[config.mk]
export PLATFORM = asap7
export DESIGN_NAME = x6_rr_merger
export DESIGN_NICKNAME = d
export VERILOG_FILES = /design/src/rtl/x6_rr_merger.sv
export SDC_FILE = /design/constraint.sdc
export NUM_CORES = 1
export LEC_CHECK = 0
export ABC_AREA = 1
export BUFFER_PORTS_ARGS = -buffer_cell BUFx2_ASAP7_75t_R
export CAP_MARGIN = 20
export CORE_MARGIN = 1
export CORE_UTILIZATION = 35
export CORNER = WC
export CTS_BUF_LIST = BUFx16f_ASAP7_75t_R
export DETAILED_ROUTE_END_ITERATION = 7
export GPL_TIMING_DRIVEN = 0
export PLACE_DENSITY_LB_ADDON = 0.25
export SLEW_MARGIN = 10
export SYNTH_ARGS = -nofsm -noshare
export SYNTH_HDL_FRONTEND = slang
export SYNTH_SLANG_ARGS = --single-unit
[constraint.sdc]
# times in ps, capacitances in fF
create_clock -name clk -period 760 [get_ports clk]
set_clock_uncertainty 15 [all_clocks]
set_input_delay 152 -clock clk [delete_from_list [all_inputs] [get_ports clk]]
set_output_delay 152 -clock clk [all_outputs]
set_load 2 [all_outputs]
[src/rtl/x6_rr_merger.sv]
// x6_rr_merger: round-robin merger for six FIFO channels.
// Pops one ready channel per cycle, tags the word with its channel number and
// presents it on a single valid/ready output stream. A run/drain FSM lets the
// acquisition controller stop once every channel has gone quiet.
//
// Output handshake: dout/dvalid form a valid/ready pair. A word transfers on
// any rising edge where dvalid=1 and dready=1. While dvalid=1 and dready=0,
// dout is held stable and no new pop is issued. A new word may be loaded in
// the same cycle that the previous one is accepted.
module x6_rr_merger #(
   parameter int NCH         = 6,
   parameter int DW          = 32,
   parameter int HOLDOFF     = 2,
   parameter int DRAIN_QUIET = 4,
   parameter int CNT_W       = 16
) (
   input  logic              clk,
   input  logic              init,
   input  logic              enable,
   input  logic [NCH-1:0]    pok,
   input  logic [NCH*DW-1:0] din,
   output logic [NCH-1:0]    pop,
   output logic [DW+2:0]     dout,
   output logic              dvalid,
   input  logic              dready,
   output logic              busy,
   output logic              done,
   output logic [CNT_W-1:0]  word_cnt,
   output logic [1:0]        fsm_state
);

   typedef enum logic [1:0] {
      S_IDLE  = 2'd0,
      S_RUN   = 2'd1,
      S_DRAIN = 2'd2,
      S_DONE  = 2'd3
   } state_t;

   localparam int HW = $clog2(HOLDOFF + 1);
   localparam int QW = $clog2(DRAIN_QUIET + 1);

   state_t         state;
   state_t         state_nxt;
   logic [2:0]     ptr;
   logic [HW-1:0]  hold_cnt [NCH];
   logic [NCH-1:0] mask;
   logic [NCH-1:0] elig;
   logic [QW-1:0]  quiet_cnt;
   logic           grant;
   logic [2:0]     win;
   logic [DW-1:0]  win_data;
   int             idx;

   assign fsm_state = state;

   // A channel stays masked while its holdoff counter is non-zero.
   always_comb begin
      mask = '0;
      for (int i = 0; i < NCH; i++) begin
         mask[i] = (hold_cnt[i] != '0);
      end
   end

   // Round-robin search starting at ptr; grant only when the output slot can take a word.
   always_comb begin
      elig  = pok & ~mask;
      grant = 1'b0;
      win   = '0;
      idx   = 0;
      if ((state == S_RUN || state == S_DRAIN) && (!dvalid || dready)) begin
         for (int k = 0; k < NCH; k++) begin
            idx = (int'(ptr) + k) % NCH;
            if (!grant && elig[3'(idx)]) begin
               grant = 1'b1;
               win   = 3'(idx);
            end
         end
      end
   end

   // One-hot pop strobe and the data slice of the winning channel.
   always_comb begin
      pop      = '0;
      win_data = '0;
      if (grant) begin
         pop[win] = 1'b1;
      end
      for (int k = 0; k < NCH; k++) begin
         if (win == 3'(k)) begin
            win_data = din[k*DW +: DW];
         end
      end
   end

   // FSM state register.
   always_ff @(posedge clk or posedge init) begin
      if (init) begin
         state <= S_IDLE;
      end else begin
         state <= state_nxt;
      end
   end

   // FSM next state and status outputs.
   always_comb begin
      state_nxt = state;
      busy      = 1'b0;
      done      = 1'b0;
      case (state)
         S_IDLE: begin
            if (enable) state_nxt = S_RUN;
         end
         S_RUN: begin
            busy = 1'b1;
            if (!enable) state_nxt = S_DRAIN;
         end
         S_DRAIN: begin
            busy = 1'b1;
            if (enable) begin
               state_nxt = S_RUN;
            end else if (quiet_cnt == QW'(DRAIN_QUIET) && !dvalid) begin
               state_nxt = S_DONE;
            end
         end
         S_DONE: begin
            done      = 1'b1;
            state_nxt = S_IDLE;
         end
         default: state_nxt = S_IDLE;
      endcase
   end

   // Quiet counter: cleared in RUN, counts all-empty cycles in DRAIN, saturates at the threshold.
   always_ff @(posedge clk or posedge init) begin
      if (init) begin
         quiet_cnt <= '0;
      end else if (state == S_RUN) begin
         quiet_cnt <= '0;
      end else if (state == S_DRAIN) begin
         if (pok != '0) begin
            quiet_cnt <= '0;
         end else if (quiet_cnt != QW'(DRAIN_QUIET)) begin
            quiet_cnt <= quiet_cnt + QW'(1);
         end
      end
   end

   // Holdoff counters: loaded on a pop so the channel is skipped until its pok has updated.
   always_ff @(posedge clk or posedge init) begin
      if (init) begin
         for (int i = 0; i < NCH; i++) hold_cnt[i] <= '0;
      end else begin
         for (int i = 0; i < NCH; i++) begin
            if (grant && win == 3'(i)) begin
               hold_cnt[i] <= HW'(HOLDOFF);
            end else if (hold_cnt[i] != '0) begin
               hold_cnt[i] <= hold_cnt[i] - HW'(1);
            end
         end
      end
   end

   // Rotate the priority pointer to the channel after the winner.
   always_ff @(posedge clk or posedge init) begin
      if (init) begin
         ptr <= '0;
      end else if (grant) begin
         ptr <= (win == 3'(NCH - 1)) ? 3'd0 : win + 3'd1;
      end
   end

   // Output register: load on grant, release the slot when accepted with nothing new.
   always_ff @(posedge clk or posedge init) begin
      if (init) begin
         dout   <= '0;
         dvalid <= 1'b0;
      end else if (grant) begin
         dout   <= {win, win_data};
         dvalid <= 1'b1;
      end else if (dready) begin
         dvalid <= 1'b0;
      end
   end

   // Word counter: restarts on RUN entry from IDLE, saturates at all-ones.
   always_ff @(posedge clk or posedge init) begin
      if (init) begin
         word_cnt <= '0;
      end else if (state == S_IDLE && enable) begin
         word_cnt <= '0;
      end else if (grant && word_cnt != '1) begin
         word_cnt <= word_cnt + CNT_W'(1);
      end
   end

endmodule

[asap7_excerpts/config.mk]
# From asap7/config.mk (excerpt)
# The design's config.mk overrides what is set with ?=.
export DONT_USE_CELLS          = *x1p*_ASAP7* *xp*_ASAP7*
export DONT_USE_CELLS          += SDF* ICG*
export MIN_ROUTING_LAYER       ?= M2
export MIN_CLK_ROUTING_LAYER   ?= M4
export MAX_ROUTING_LAYER       ?= M7
[asap7_excerpts/tech.lef]
# From asap7/lef/asap7_tech_1x_201209.lef (excerpt)
LAYER M2
  TYPE ROUTING ;
  DIRECTION HORIZONTAL ;
  WIDTH 0.018 ;
  PITCH 0.045 0.036 ;
END M2
LAYER M3
  TYPE ROUTING ;
  DIRECTION VERTICAL ;
  PITCH 0.036 ;
  WIDTH 0.018 ;
END M3
LAYER M4
  TYPE ROUTING ;
  DIRECTION HORIZONTAL ;
  PITCH 0.048 ;
  WIDTH 0.024 ;
END M4
LAYER M5
  TYPE ROUTING ;
  DIRECTION VERTICAL ;
  PITCH 0.048 ;
  WIDTH 0.024 ;
END M5
LAYER M6
  TYPE ROUTING ;
  DIRECTION HORIZONTAL ;
  PITCH 0.064 ;
  WIDTH 0.032 ;
END M6
LAYER M7
  TYPE ROUTING ;
  DIRECTION VERTICAL ;
  PITCH 0.064 ;
  WIDTH 0.032 ;
  TYPE ROUTING ;
  DIRECTION VERTICAL ;
END M7
# From asap7/lef/asap7sc7p5t_28_R_1x_220121a.lef (excerpt)
SITE asap7sc7p5t
  CLASS CORE ;
  SIZE 0.054 BY 0.270 ;
END asap7sc7p5t
[asap7_excerpts/setRC.tcl]
# From asap7/setRC.tcl (excerpt)
# Resistance in kohm and capacitance in fF, per um of wire. Final timing uses extracted values instead.
set_layer_rc -layer M2 -resistance 4.62311E-02 -capacitance 1.84542E-01
set_layer_rc -layer M3 -resistance 3.63251E-02 -capacitance 1.53955E-01
set_layer_rc -layer M4 -resistance 2.03083E-02 -capacitance 1.89434E-01
set_layer_rc -layer M5 -resistance 1.93005E-02 -capacitance 1.71593E-01
set_layer_rc -layer M6 -resistance 1.18619E-02 -capacitance 1.76146E-01
set_layer_rc -layer M7 -resistance 1.25311E-02 -capacitance 1.47030E-01
set_wire_rc -signal -resistance 3.23151E-02 -capacitance 1.73323E-01
set_wire_rc -clock -resistance 5.13971E-02 -capacitance 1.44549E-01
[asap7_excerpts/cells.lib]
/* An excerpt, not the whole library; the values are those that the flow read. Cells: for some kinds
   of gate, the type with the most total area after synthesis (run 1). It also covers part of the
   worst setup path after layout (run 1). Some of that path's arcs have their delay table, in full.
   Further tables are examples, with their first few index points only. All files have the units and
   conditions of the first. Everything else is left out. */
/* asap7/lib/NLDM/asap7sc7p5t_INVBUF_RVT_SS_nldm_220122.lib.gz */
library (asap7sc7p5t_INVBUF_RVT_SS_nldm_211120) {
  delay_model : table_lookup;
  capacitive_load_unit (1,ff);
  leakage_power_unit : "1pW";
  time_unit : "1ps";
  voltage_unit : "1V";
  nom_temperature : 100;
  nom_voltage : 0.63;
  operating_conditions (PVT_0P63V_100C) {
    process : 1;
    temperature : 100;
    voltage : 0.63;
  }
  lu_table_template (delay_template_7x7_x1) {
    variable_1 : input_net_transition;
    variable_2 : total_output_net_capacitance;
  }
  cell (BUFx6f_ASAP7_75t_R) {
    area : 0.1458;
    pin (Y) {
      direction : output;
      function : "A";
      timing () {
        related_pin : "A";
        timing_sense : positive_unate;
        timing_type : combinational;
        cell_fall (delay_template_7x7_x1) {
          index_1 ("5, 10, 20, 40, 80, 160, 320");
          index_2 ("2.88, 5.76, 11.52, 23.04, 46.08, 92.16, 184.32");
          values ( \
            "23.4347, 26.8166, 32.4494, 42.4492, 61.4884, 99.0754, 174.014", \
            "25.3251, 28.6431, 34.2268, 44.2316, 63.2571, 100.827, 175.808", \
            "28.8082, 32.1925, 37.8381, 47.8333, 66.8814, 104.484, 179.415", \
            "35.6888, 39.0962, 44.7122, 54.6717, 73.7153, 111.175, 186.126", \
            "45.8207, 49.4843, 55.4354, 65.6246, 84.6795, 122.125, 197.015", \
            "59.1864, 63.2342, 69.599, 80.1976, 99.4632, 136.81, 211.456", \
            "76.2117, 80.7925, 87.8708, 99.0524, 118.571, 156.154, 230.7" \
          );
        }
      }
    }
    pin (A) {
      direction : input;
      capacitance : 1.11924;
      rise_capacitance : 1.11924;
      fall_capacitance : 1.11802;
    }
  }
}
/* asap7/lib/NLDM/asap7sc7p5t_OA_RVT_SS_nldm_211120.lib.gz */
library (asap7sc7p5t_OA_RVT_SS_nldm_211120) {
  lu_table_template (delay_template_7x7_x1) {
    variable_1 : input_net_transition;
    variable_2 : total_output_net_capacitance;
  }
  cell (OAI21x1_ASAP7_75t_R) {
    area : 0.11664;
    leakage_power () {
      value : 1909.21;
    }
    pin (Y) {
      direction : output;
      function : "(!A1 * !A2) + (!B)";
      timing () {
        related_pin : "A2";
        timing_sense : negative_unate;
        timing_type : combinational;
        cell_fall (delay_template_7x7_x1) {
          index_1 ("5, 10, 20, 40, 80, 160, 320");
          index_2 ("0.72, 1.44, 2.88, 5.76, 11.52, 23.04, 46.08");
          values ( \
            "10.9472, 14.1369, 20.4552, 33.0275, 58.1278, 108.28, 208.552", \
            "12.3579, 15.5577, 21.8697, 34.47, 59.5622, 109.704, 209.95", \
            "14.9205, 18.25, 24.5321, 37.1609, 62.2959, 112.46, 212.663", \
            "18.8855, 22.7291, 29.7873, 42.5537, 67.5374, 117.713, 217.985", \
            "24.6344, 29.6402, 38.1555, 52.697, 78.3975, 128.618, 228.891", \
            "32.2809, 39.1273, 50.472, 68.7485, 98.4103, 150.549, 250.888", \
            "42.4295, 51.7722, 67.3985, 91.4847, 128.525, 189.659, 293.727" \
          );
        }
      }
    }
    pin (A1) {
      direction : input;
      capacitance : 1.02824;
      rise_capacitance : 1.02824;
      fall_capacitance : 1.01848;
    }
    pin (A2) {
      direction : input;
      capacitance : 0.874367;
      rise_capacitance : 0.874367;
      fall_capacitance : 0.872499;
    }
    pin (B) {
      direction : input;
      capacitance : 1.16756;
      rise_capacitance : 1.16664;
      fall_capacitance : 1.16756;
    }
  }
}
/* asap7/lib/NLDM/asap7sc7p5t_SEQ_RVT_SS_nldm_220123.lib */
library (asap7sc7p5t_SEQ_RVT_SS_nldm_220123) {
  power_lut_template (passive_power_template_7x1) {
    variable_1 : input_transition_time;
  }
  cell (DFFASRHQNx1_ASAP7_75t_R) {
    area : 0.37908;
    leakage_power () {
      value : 4004.39;
    }
    pin (QN) {
      direction : output;
      function : "IQN";
    }
    pin (CLK) {
      direction : input;
      capacitance : 0.433982;
      rise_capacitance : 0.433982;
      fall_capacitance : 0.433396;
      internal_power () {
        when : "(!D * !RESETN * !SETN * !QN)";
        rise_power (passive_power_template_7x1) {
          index_1 ("5, 10, 20");
          values ( \
            "0.212268, 0.210696, 0.208206" \
          );
        }
      }
    }
    pin (D) {
      direction : input;
      capacitance : 0.527811;
      rise_capacitance : 0.527811;
      fall_capacitance : 0.521693;
    }
    pin (RESETN) {
      direction : input;
      capacitance : 0.704025;
      rise_capacitance : 0.704025;
      fall_capacitance : 0.701066;
    }
    pin (SETN) {
      direction : input;
      capacitance : 1.02641;
      rise_capacitance : 1.02641;
      fall_capacitance : 1.0259;
    }
    ff (IQN,IQNN) {
      clear : "!SETN";
      clocked_on : "CLK";
      next_state : "!D";
      preset : "!RESETN";
    }
  }
}
/* asap7/lib/NLDM/asap7sc7p5t_SIMPLE_RVT_SS_nldm_211120.lib.gz */
library (asap7sc7p5t_SIMPLE_RVT_SS_nldm_211120) {
  power_lut_template (power_template_7x7_x1) {
    variable_1 : input_transition_time;
    variable_2 : total_output_net_capacitance;
  }
  cell (NOR2x1_ASAP7_75t_R) {
    area : 0.08748;
    leakage_power () {
      value : 1352.53;
    }
    pin (Y) {
      direction : output;
      function : "(!A * !B)";
      internal_power () {
        related_pin : "B";
        rise_power (power_template_7x7_x1) {
          index_1 ("5, 10");
          index_2 ("0.72, 1.44, 2.88");
          values ( \
            "0.179063, 0.181669, 0.1831", \
            "0.174262, 0.177388, 0.180003" \
          );
        }
      }
    }
    pin (A) {
      direction : input;
      capacitance : 0.940205;
      rise_capacitance : 0.913092;
      fall_capacitance : 0.940205;
    }
    pin (B) {
      direction : input;
      capacitance : 0.955654;
      rise_capacitance : 0.955654;
      fall_capacitance : 0.953931;
    }
  }
}
# ---- Cells and area after synthesis (run 1), for the excerpt's cell types
# lib_cell count total_area_um2
set synth_cell_usage {}
lappend synth_cell_usage {DFFASRHQNx1 72 27.294}
lappend synth_cell_usage {NOR2x1 111 9.710}
lappend synth_cell_usage {OAI21x1 58 6.765}
lappend synth_cell_usage {BUFx6f 6 0.875}
lappend synth_cell_usage {{types not in the excerpt (36)} 530 49.878}
lappend synth_cell_usage {{all cells} 777 94.522}

# ---- Slew, load and delay along the final worst setup path (run 1)
# With extracted wires. A load is pins plus wire; the timer also models wire resistance, so a delay can differ from the table's value at that load.
dict set report layout_launch {
  path_type {flip-flop to output port}
  launch_clock_arrival_ps 65.6
}
# lib_cell pins edges input_wire_delay_ps input_transition_ps load_fF cell_delay_ps
set layout_arcs {}
lappend layout_arcs {DFFASRHQNx1 {CLK -> QN} {rise -> fall} 0.0 15.7 1.88 97.9}
lappend layout_arcs {BUFx12 {A -> Y} {fall -> fall} 0.3 50.4 8.89 53.7}
lappend layout_arcs {INVx8 {A -> Y} {fall -> rise} 1.6 22.8 7.38 16.6}
lappend layout_arcs {OAI21x1 {B -> Y} {rise -> fall} 0.3 20.4 0.93 17.3}
lappend layout_arcs {NAND2x1 {A -> Y} {fall -> rise} 0.1 22.8 2.47 32.8}
lappend layout_arcs {NOR2x1 {B -> Y} {rise -> fall} 0.4 46.7 1.73 29.1}
lappend layout_arcs {OAI21x1 {A1 -> Y} {fall -> rise} 0.1 34.4 5.86 56.7}
lappend layout_arcs {BUFx3 {A -> Y} {rise -> rise} 0.3 96.9 2.93 50.4}
lappend layout_arcs {OAI21x1 {B -> Y} {rise -> fall} 0.3 23.3 1.33 20.0}
lappend layout_arcs {OAI21x1 {A2 -> Y} {fall -> rise} 0.2 23.0 1.35 23.6}
lappend layout_arcs {NOR3x1 {C -> Y} {rise -> fall} 0.2 31.8 1.23 28.3}
lappend layout_arcs {NAND2x1 {B -> Y} {fall -> rise} 0.1 29.3 2.05 29.6}
lappend layout_arcs {OAI21x1 {A2 -> Y} {rise -> fall} 0.2 40.4 2.41 27.5}
lappend layout_arcs {BUFx6f {A -> Y} {fall -> fall} 0.1 33.3 3.58 34.1}
lappend layout_arcs {NAND3x2 {B -> Y} {fall -> rise} 0.5 14.0 3.13 26.7}
lappend layout_arcs {INVx3 {A -> Y} {rise -> fall} 0.9 46.2 1.70 16.6}
lappend layout_arcs {BUFx6f {A -> Y} {fall -> fall} 0.1 16.9 2.71 27.4}
lappend layout_arcs {BUFx6f {A -> Y} {fall -> fall} 0.4 11.9 2.17 25.1}
dict set report layout_path_end {
  arrival_time_ps 685.2
  t_required_ps 593.0
  slack_ps -92.2
}

==> flow_metrics.py, run 1 <==
metrics = {
    "yosys": {
        "async_flop_share": 1.000,
        "syn_avg_cell_area_um2": 0.1216,
        "ys_types": 40,
        "synth_seq_area_share": 0.2888,
        "syn_area_um2": 94.52,
        "postSynthCellCount": 777,
        "synth_warnings": 1,
        "ys_seq_elements": 72,
        "synth_flop_cell": "DFFASRHQNx1",
    },
    "pwr": {
        "leakagePower_nw": 1665,
        "finalPower_mw": 1.080,
        "ir_worst_vdd_mv": 3.975,
        "p_per_area_nw_per_um2": 7856,
    },
    "clocking": {
        "cts_max_level": 3,
        "clkSinkCount": 72,
        "clockBufferDepth": 2,
        "path_clk_slew_ps": 17,
        "clockRootBuffer": "BUFx16f",
        "clk_latency_ps": 67,
        "cts_tree": "built",
        "cts_buffers": 9,
    },
    "detailed_routing": {
        "route.final.wire_length_mm": 2.939,
        "dr_total_vias": 8465,
        "drtIter0Drc": 98,
        "drc_errors": 0,
        "wl_m4_um": 385,
        "route.m3.wl_mm": 1.270,
        "wl_per_cell_um": 2.195,
        "antenna_left": 0,
        "drt-m2-wl_mm": 1.056,
        "routed_via_density": 6.322,
        "drt_pass1_iterations": 4,
        "top_layer": "M5",
    },
    "critical_path": {
        "cp-end-kind": "output port",
        "critPathRequiredTime_ps": 593,
        "max_stage_delay_ps": 98,
        "path_delay_family": "buffers and inverters",
        "cp_slowest_cell": "DFFASRHQNx1",
        "critPathMaxFanout": 6,
        "critical_path_class": "register to output port",
        "critical_path_buf_inv_count": 7,
        "worstSetupPathDepth": 17,
        "cp-start-kind": "register",
        "crit_path_frequent_cell": "OAI21x1",
        "path_cells": "BUFx12 -> INVx8 -> OAI21x1 -> NAND2x1 -> NOR2x1 -> OAI21x1 -> BUFx3 -> OAI21x1 -> OAI21x1 -> NOR3x1 -> NAND2x1 -> OAI21x1 -> BUFx6f -> NAND3x2 -> INVx3 -> BUFx6f -> BUFx6f",
        "critical_path_arrival_ps": 685,
        "r2r_cells": 21,
    },
    "worst_hold_path": {
        "hold_depth": 1,
        "hp-class": "register to register",
    },
    "global_route": {
        "grt_max_degree": 35,
        "track_usage": 0.1037,
        "grt_pass1_vias": 7979,
        "grt_pass1_wl_mm": 4.378,
        "grt-ovfl-total": 0,
    },
    "die": {
        "die_area_um2": 339.8,
        "io_pins": 264,
        "dieWidth_um": 18.43,
        "core_um2": 265.1,
        "row_count": 60,
        "start_util": 0.3566,
        "die_h_um": 18.43,
    },
    "flow_run": {
        "maxCapViolCount": 0,
    },
    "run_status": {
        "status": "finished, violations left",
        "failed_checks": "negative setup slack",
    },
    "finish": {
        "nNetsFinal": 1416,
        "finalInstanceArea_um2": 137.4,
        "area_growth_pct": 45.38,
        "final_cell_mix": "BUFx2 (310), INVx1 (139), NOR2x1 (106)",
        "finish.utilization": 0.5184,
        "layout_commonest_cell": "BUFx2",
        "fillCellCount": 1425,
        "final_layout_size_suffix_gt1_frac": 0.4471,
        "diodes": 0,
    },
    "placed_design": {
        "gp_congestion": 0.5882,
        "post-place-ws_ps": -160.1,
        "port_buffers": 263,
        "hpwl_mm": 2.223,
        "place_area_um2": 121.6,
    },
    "sta": {
        "finalCriticalPeriod_ps": 852.2,
        "hold_viol": 0,
        "maxSlewHeadroom": 0.6712,
        "finalCritPeriodShare": 1.121,
        "fmax_ghz": 1.173,
        "setup_ws_ps": -92.20,
        "worst_pin_slew_ps": 105.2,
        "final-setup-viol-count": 38,
        "grt_setup_unrepaired": "true",
        "final_max_slew_viol_count": 0,
    },
}
==> synthesized netlist by cell type (3+ instances only) <==
cell	n	area (um^2)
NAND2x1	58	5.074
AND2x4	3	0.4374
NOR2x2	4	0.5832
BUFx6f	6	0.8748
OAI22x1	6	0.8748
OAI21x1	58	6.765
AO31x2	7	1.633
AND3x1	39	3.412
INVx4	3	0.2624
NOR2x1	111	9.710
OR3x1	7	0.6124
AND2x2	59	5.161
INVx1	145	6.342
AOI22x1	3	0.4374
AOI211x1	32	5.599
DFFASRHQNx1	72	27.29
AO21x1	17	1.487
XOR2x2	9	1.443
AOI21x1	52	6.065
NOR3x1	14	2.245
NAND2x2	3	0.4374
BUFx2	11	0.8019
OR2x2	15	1.312
NAND3x1	8	1.283
BUFx12f	3	0.7873
BUFx3	10	0.8748
==> routing by layer <==
layer,vias to the layer above,track usage
M7,-,0
M6,0,0
M5,0,0.05089
M4,167,0.04289
M3,593,0.1884
M2,4451,0.2323
M1,3254,-
==> kinds of logic (layout without fill, tap and decap cells) <==
family / count (synthesis) / in the layout / share of synthesized area
AO/OA/AOI/OAI: 180 / 180 / 0.2480
other: 1 / 72 / 0.0004627
buffers and inverters: 187 / 558 / 0.1148
XOR/XNOR: 10 / 10 / 0.01697
AND/OR/NAND/NOR: 327 / 327 / 0.3310
flip-flops: 72 / 72 / 0.2888
==> metrics by stage <==
step / cells / TNS, ps / hold WS [ps]
after floorplan: 848 / -216.9 / 64.41
after global placement: 1231 / -3897 / 67.82
after detailed placement: 1233 / -4114 / 69.46
after CTS: 1322 / -846.7 / 68.02
after global routing: 1339 / -2299 / 72.06
final: 1339 / -1125 / 68.04
==> repair_timing <==
action                                  in CTS  in global routing
endpoints found under the hold margin        0                  0
setup buffers                               68                 18
resized for setup                          107                 12
endpoints found under the setup margin      60                 47
pin swaps                                   66                 20
cloned                                       6                  1
hold buffers                                 0                  0
==> state kept, by name, indices dropped and copies added (netlist names) <==
name       flops
dout          35
dvalid         1
fsm_state      2
hold_cnt      12
ptr            3
quiet_cnt      3
word_cnt      16
==> worst paths after layout <==
check                          from          end  slack, ps
min                        dout[34]     dout[34]         68
max in group asynchronous      init      dout[2]        570
max                          ptr[0]       pop[1]        -92
min in group asynchronous      init  word_cnt[0]         80
max reg2reg                  ptr[0]      dout[4]        -28
min reg2reg                dout[34]     dout[34]         68
==> layout make-up <==
| type | count | area [um^2] | share of cell area |
|---|---|---|---|
| repair buffers | 355 | 29.28 | 0.2130 |
| clock buffers | 9 | 2.887 | 0.02101 |
| inverters | 152 | 7.130 | 0.05188 |
| tie cells | 72 | 3.149 | 0.02292 |
| plain buffers | 35 | 5.365 | 0.03904 |
| multi-input cells | 517 | 57.75 | 0.4203 |
| clock inverters | 7 | 1.064 | 0.007745 |
| flip-flops and latches | 72 | 27.29 | 0.1986 |
| well taps | 120 | 3.499 | 0.02546 |
==> report_power, final <==
group / internal [mW] / leakage [nW] / switching (mW)
Clock: 0.0676 / 74.2 / 0.0437
Combinational: 0.369 / 1430 / 0.457
Sequential: 0.126 / 163 / 0.0140
No activity file was read; power rests on OpenSTA's default activity.
==> run 2, diff against run 1 <==
--- a/config.mk
+++ b/config.mk
@@ -14,7 +14,7 @@
 export CTS_BUF_LIST = BUFx16f_ASAP7_75t_R
 export DETAILED_ROUTE_END_ITERATION = 7
 export GPL_TIMING_DRIVEN = 0
-export PLACE_DENSITY_LB_ADDON = 0.25
+export PLACE_DENSITY = 0.64
 export SLEW_MARGIN = 10
 export SYNTH_ARGS = -nofsm -noshare
 export SYNTH_HDL_FRONTEND = slang
==> run 2 against run 1 <==
The run still ends with negative setup slack unresolved; combinational power is 7.2% lower; non-clock buffer count is 16 lower; worst setup slack worse by 6.7 ps; via count is 2.5% lower; sequential power hardly changed; first-iteration DRC count is 6.1% higher; die area stayed put.
==> flow_metrics.py, run 2 (same netlist as run 1, synthesis figures left out) <==
metrics = {
    "detailed_routing": {
        "antenna_left": 0,
        "wl_per_cell_um": 2.147,
        "drc_errors": 0,
        "routed_via_density": 6.241,
        "dr_total_vias": 8257,
        "route.final.wire_length_mm": 2.840,
        "drt_pass1_iterations": 3,
        "drtIter0Drc": 104,
    },
    "global_route": {
        "grt_max_degree": 32,
        "grt-ovfl-total": 0,
        "track_usage": 0.1011,
        "grt_pass1_vias": 7969,
        "grt_pass1_wl_mm": 4.293,
    },
    "critical_path": {
        "critical_path_arrival_ps": 692,
        "critPathRequiredTime_ps": 593,
        "critical_path_class": "register to output port",
        "critPathMaxFanout": 6,
        "cp-start-kind": "register",
        "cp-end-kind": "output port",
    },
    "run_status": {
        "failed_checks": "negative setup slack",
        "status": "finished, violations left",
    },
    "pwr": {
        "intPower_uw": 519.0,
        "p_per_area_nw_per_um2": 7588,
        "ir_worst_vdd_mv": 3.147,
        "combPwrFrac": 0.753,
        "p_sw_frac": 0.4893,
        "p_clk_frac": 0.109,
        "leakagePower_nw": 1571,
        "finalPower_mw": 1.019,
        "power_switching_uw": 498.7,
        "seq_power_share": 0.138,
    },
    "clocking": {
        "cts_buffers": 9,
        "cts_tree": "built",
        "path_clk_slew_ps": 16,
        "clk_latency_ps": 68,
        "clockBufferDepth": 2,
        "clockRootBuffer": "BUFx16f",
        "clkSinkCount": 72,
        "cts_max_level": 3,
        "hold_buffers": 0,
    },
    "sta": {
        "final_max_slew_viol_count": 0,
        "fmax_ghz": 1.164,
        "finalCriticalPeriod_ps": 858.9,
        "grt_setup_unrepaired": "true",
        "setup_ws_ps": -98.88,
        "hold_viol": 0,
        "final-setup-viol-count": 36,
        "finalCritPeriodShare": 1.130,
        "worst_pin_slew_ps": 108.6,
        "maxSlewHeadroom": 0.6607,
    },
    "finish": {
        "final_cell_mix": "BUFx2 (307), INVx1 (139), NOR2x1 (107)",
        "final_layout_size_suffix_gt1_frac": 0.4372,
        "layout_commonest_cell": "BUFx2",
        "largest_reg_flops": 35,
        "regMostFlops": "dout",
        "nNetsFinal": 1400,
        "area_growth_pct": 42.11,
        "diodes": 0,
        "reg.largest.list": "dout x35, word_cnt x16, hold_cnt x12",
    },
    "die": {
        "row_count": 60,
        "die_area_um2": 339.8,
        "dieWidth_um": 18.43,
        "start_util": 0.3566,
        "die_h_um": 18.43,
        "core_um2": 265.1,
        "io_pins": 264,
    },
    "worst_hold_path": {
        "hp-class": "register to register",
    },
    "placed_design": {
        "port_buffers": 263,
        "gp_congestion": 0.5854,
        "post-place-ws_ps": -163.1,
        "hpwl_mm": 2.241,
    },
    "flow_run": {
        "maxCapViolCount": 0,
    },
}
-- run 2: final cells by class --
type                            count  area (um^2)
Fill cell                        1461        130.7
Multi-Input combinational cell    517        57.43
Sequential cell                    72        27.29
Timing Repair Buffer              340        26.62
Inverter                          152        7.071
Buffer                             34        5.118
Tap cell                          120        3.499
Tie cell                           72        3.149
Clock buffer                        9        2.887
Clock inverter                      7        1.254
-- run 2: path summary, 6_finish.rpt --
kind / start / to / slack, ps / cells past startpoint
min in group asynchronous: init / word_cnt[1] / 83 / 2
max: ptr[0] / pop[1] / -99 / 18
max in group asynchronous: init / dout[30] / 511 / 4
min: dout[33] / dout[33] / 69 / 1
min reg2reg: dout[33] / dout[33] / 69 / 1
max reg2reg: ptr[0] / dout[16] / -37 / 20
-- run 2: worst max-delay path: stages, from the launching register on --
cell         delay (ps)
DFFASRHQNx1         101
BUFx12               55
INVx8                17
BUFx12f              28
OAI21x1              16
NAND2x1              25
AOI21x1              23
AOI21x1              50
NAND3x2              34
BUFx3                37
NOR2x1               18
NOR3x1               27
NAND2x1              26
OAI21x1              28
BUFx6f               34
NAND3x2              31
INVx3                16
BUFx6f               27
BUFx6f               25
-- run 2: per-stage QoR --
stage	utilization	std cells	instance area, um^2	hold slack, ps	setup TNS (ps)
final	0.5068	1323	134.3	69.10	-1423
after CTS	0.5005	1310	132.7	69.64	-625.1
after detailed placement	0.4589	1233	121.6	69.65	-4136
after global routing	0.5068	1323	134.3	72.69	-2470
after floorplan	-	848	98.27	64.41	-216.9
after global placement	0.4563	1231	120.9	68.03	-3932
-- run 2: what timing repair did --
item                       CTS  global route
cloned                       2             1
pin swaps                   34            45
gates resized for setup     61            20
setup buffers               60            13
setup endpoints to repair   60            53
-- run 2: metal layers --
layer	GRT usage	up-vias	routed length, um
M7	0	-	0
M6	0	0	0
M5	0.04806	0	205
M4	0.03992	152	330
M3	0.1823	553	1230
M2	0.2310	4328	1074
M1	-	3224	-
-- run 2: power by group through the flow --
stage	Combinational [mW]	Sequential, mW	Clock (mW)
final	0.768	0.140	0.111
after global routing	0.803	0.142	0.116
after detailed placement	0.643	0.144	0
after floorplan	0.522	0.143	0
after global placement	0.640	0.144	0
after CTS	0.747	0.140	0.113
==> run 3, diff against run 2 <==
--- a/config.mk
+++ b/config.mk
@@ -5,7 +5,6 @@
 export SDC_FILE = /design/constraint.sdc
 export NUM_CORES = 1
 export LEC_CHECK = 0
-export ABC_AREA = 1
 export BUFFER_PORTS_ARGS = -buffer_cell BUFx2_ASAP7_75t_R
 export CAP_MARGIN = 20
 export CORE_MARGIN = 1
@@ -14,7 +13,7 @@
 export CTS_BUF_LIST = BUFx16f_ASAP7_75t_R
 export DETAILED_ROUTE_END_ITERATION = 7
 export GPL_TIMING_DRIVEN = 0
-export PLACE_DENSITY = 0.64
+export PLACE_DENSITY = 0.66
 export SLEW_MARGIN = 10
 export SYNTH_ARGS = -nofsm -noshare
 export SYNTH_HDL_FRONTEND = slang
==> run 3 against run 2 <==
Core utilization grew 2.6 points; critical path depth shrank 5; final area shrank 14%; count of clock-buffer cells in the layout is the same; die area shrank 16%; via count shrank 6.4%; the flow still finishes with violations (negative setup slack); hold slack lost 1.1 ps; critical endpoint unchanged; largest cell class unchanged; sequential share of layout area grew 3.4 points.
==> flow_metrics.py, run 3 <==
metrics = {
    "sta": {
        "setup_ws_ps": -95.70,
        "finalCriticalPeriod_ps": 855.7,
        "final-setup-viol-count": 39,
        "final_max_slew_viol_count": 0,
        "finalCritPeriodShare": 1.126,
        "hold_viol": 0,
        "grt_setup_unrepaired": "true",
        "hold_ws_ps": 67.95,
        "fmax_ghz": 1.169,
        "maxSlewHeadroom": 0.6629,
        "worst_pin_slew_ps": 107.9,
    },
    "placed_design": {
        "hpwl_mm": 2.013,
        "gp_congestion": 0.5901,
        "dp_cells": 1014,
        "port_buffers": 263,
    },
    "critical_path": {
        "r2r_cells": 17,
        "critPathRequiredTime_ps": 593,
        "critical_path_class": "register to output port",
        "reg2reg_slack_ps": -27,
        "critPathMaxFanout": 7,
        "r2r-start": "ptr[0]",
        "cp-start-kind": "register",
        "r2r_end": "dout[6]",
        "cp-end-kind": "output port",
        "critical_path_arrival_ps": 689,
    },
    "detailed_routing": {
        "drtIter0Drc": 235,
        "dr_total_vias": 7727,
        "antenna_left": 0,
        "drt-m2-wl_um": 881,
        "drt_pass1_iterations": 4,
        "route.m3.wl_mm": 1.179,
        "wl_m4_um": 414,
        "drc_errors": 0,
        "route.final.wire_length_mm": 2.624,
        "routed_via_density": 7.155,
        "wl_per_cell_um": 2.430,
    },
    "finish": {
        "area_growth_pct": 48.28,
        "final_layout_size_suffix_gt1_frac": 0.4866,
        "nNetsFinal": 1169,
        "fillCellCount": 1190,
        "diodes": 0,
        "largest_reg_flops": 35,
        "finish.utilization": 0.5325,
        "layout_commonest_cell": "BUFx2",
        "final_cell_mix": "BUFx2 (293), INVx1 (91), DFFASRHQNx1 (72), TIEHIx1 (72), AO21x1 (51)",
        "regMostFlops": "dout",
        "reg.largest.list": "dout x35, word_cnt x16, hold_cnt x12",
        "final_cells": 1080,
    },
    "run_status": {
        "failed_checks": "negative setup slack",
        "status": "finished, violations left",
    },
    "global_route": {
        "grt-ovfl-total": 0,
        "grt_max_degree": 33,
        "track_usage": 0.1082,
        "grt_pass1_wl_mm": 3.838,
        "grt_pass1_vias": 7310,
    },
    "clocking": {
        "cts_tree": "built",
        "hold_buffers": 0,
        "path_clk_slew_ps": 15,
        "clockBufferDepth": 2,
        "clockRootBuffer": "BUFx16f",
        "clkSinkCount": 72,
        "clk_latency_ps": 66,
        "cts_buffers": 9,
        "cts_max_level": 3,
    },
    "yosys": {
        "async_flop_share": 1.000,
        "ys_types": 41,
        "syn_avg_cell_area_um2": 0.1364,
        "synth_top_cell_by_area": "DFFASRHQNx1",
        "synth_most_common_cell": "INVx1",
        "postSynthCellCount": 570,
        "synth_flop_cell": "DFFASRHQNx1",
        "ys_seq_elements": 72,
        "synth_warnings": 1,
        "syn_area_um2": 77.76,
        "synth_commonest_cells": "INVx1 (91), DFFASRHQNx1 (72), AO21x1 (53)",
        "synth_area_leaders": "DFFASRHQNx1 (35%), AO21x1 (6.0%), INVx1 (5.1%)",
        "synth_seq_area_share": 0.3510,
        "yosysTopAreaCellShare": 0.3510,
    },
    "pwr": {
        "leakagePower_nw": 1370,
        "finalPower_mw": 1.032,
        "ir_worst_vdd_mv": 3.188,
        "p_per_area_nw_per_um2": 8955,
    },
    "die": {
        "io_pins": 264,
        "die_area_um2": 285.7,
        "core_um2": 216.5,
        "row_count": 54,
        "dieWidth_um": 16.90,
        "start_util": 0.3591,
        "die_h_um": 16.90,
    },
    "flow_run": {
        "maxCapViolCount": 0,
    },
    "worst_hold_path": {
        "hold_end": "dout[33]",
        "min_from": "dout[33]",
        "hold_depth": 1,
        "hp-class": "register to register",
    },
}
## run 3: worst max-delay path: stages (launching register included)
cell	delay, ps
DFFASRHQNx1	97
BUFx3	44
XOR2x2	57
AO21x1	29
BUFx3	36
AND2x4	31
OA31x2	40
AND4x2	64
AOI221x1	53
AO21x1	51
AND3x4	42
BUFx12f	27
BUFx12f	24
BUFx6f	25
## run 3: timing repair
action,in CTS,in global routing
endpoints found under the setup margin,43,40
gates resized for setup,73,42
setup buffers,35,16
cloned,1,3
pin swaps,19,50
## run 3: final cells by class
| cell class | instances | area [um^2] | area share |
|---|---|---|---|
| multi-input combinational | 366 | 43.40 | 0.3765 |
| sequential | 72 | 27.29 | 0.2367 |
| timing repair buffer | 316 | 25.95 | 0.2251 |
| buffer | 38 | 4.826 | 0.04186 |
| inverter | 92 | 4.141 | 0.03591 |
| tap | 108 | 3.149 | 0.02731 |
| tie | 72 | 3.149 | 0.02731 |
| clock buffer | 9 | 2.887 | 0.02504 |
| clock inverter | 7 | 0.4957 | 0.004299 |
## run 3: cell families after synthesis
kind of cell / Yosys count / share of synthesized area
AO/OA/AOI/OAI: 234 / 0.3821
XOR/XNOR: 8 / 0.01650
buffers and inverters: 131 / 0.09882
flip-flops: 72 / 0.3510
other: 1 / 0.0005625
AND/OR/NAND/NOR: 124 / 0.1509
## run 3: worst max path at each step
| stage | startpoint | to | slack, ps | cells after the start |
|---|---|---|---|---|
| 2_1_floorplan | pok[2] | pop[5] | -29 | 11 |
| 4_1_cts | ptr[0] | pop[1] | -91 | 13 |
| 5_1_grt | ptr[0] | pop[1] | -109 | 13 |
| 3_3_place_gp | pok[2] | pop[5] | -169 | 13 |
| 3_5_place_dp | pok[2] | pop[5] | -171 | 13 |
| 6_report | ptr[0] | pop[1] | -96 | 13 |
## run 3: report_power, final
| group | internal [mW] | switching, mW | total, mW |
|---|---|---|---|
| logic | 0.395 | 0.383 | 0.779 |
| registers | 0.127 | 0.0196 | 0.147 |
| clock network | 0.0661 | 0.0398 | 0.106 |
| total | 0.589 | 0.442 | 1.03 |
## run 3: metrics by stage
stage | instance area (um^2) | setup slack [ps] | setup TNS, ps
2_1_floorplan | 80.99 | -28.60 | -74.75
3_3_place_gp | 103.3 | -168.9 | -2565
3_5_place_dp | 104.0 | -171.4 | -2662
4_1_cts | 112.6 | -90.99 | -1354
5_1_grt | 115.3 | -109.0 | -1633
6_report | 115.3 | -95.70 | -955.3
## run 3: layer usage
metal | track usage | part of all wire
M7 | 0 | 0
M3 | 0.1994 | 0.45
M5 | 0.03801 | 0.056
M6 | 0 | 0
M2 | 0.2290 | 0.34
M4 | 0.06789 | 0.16
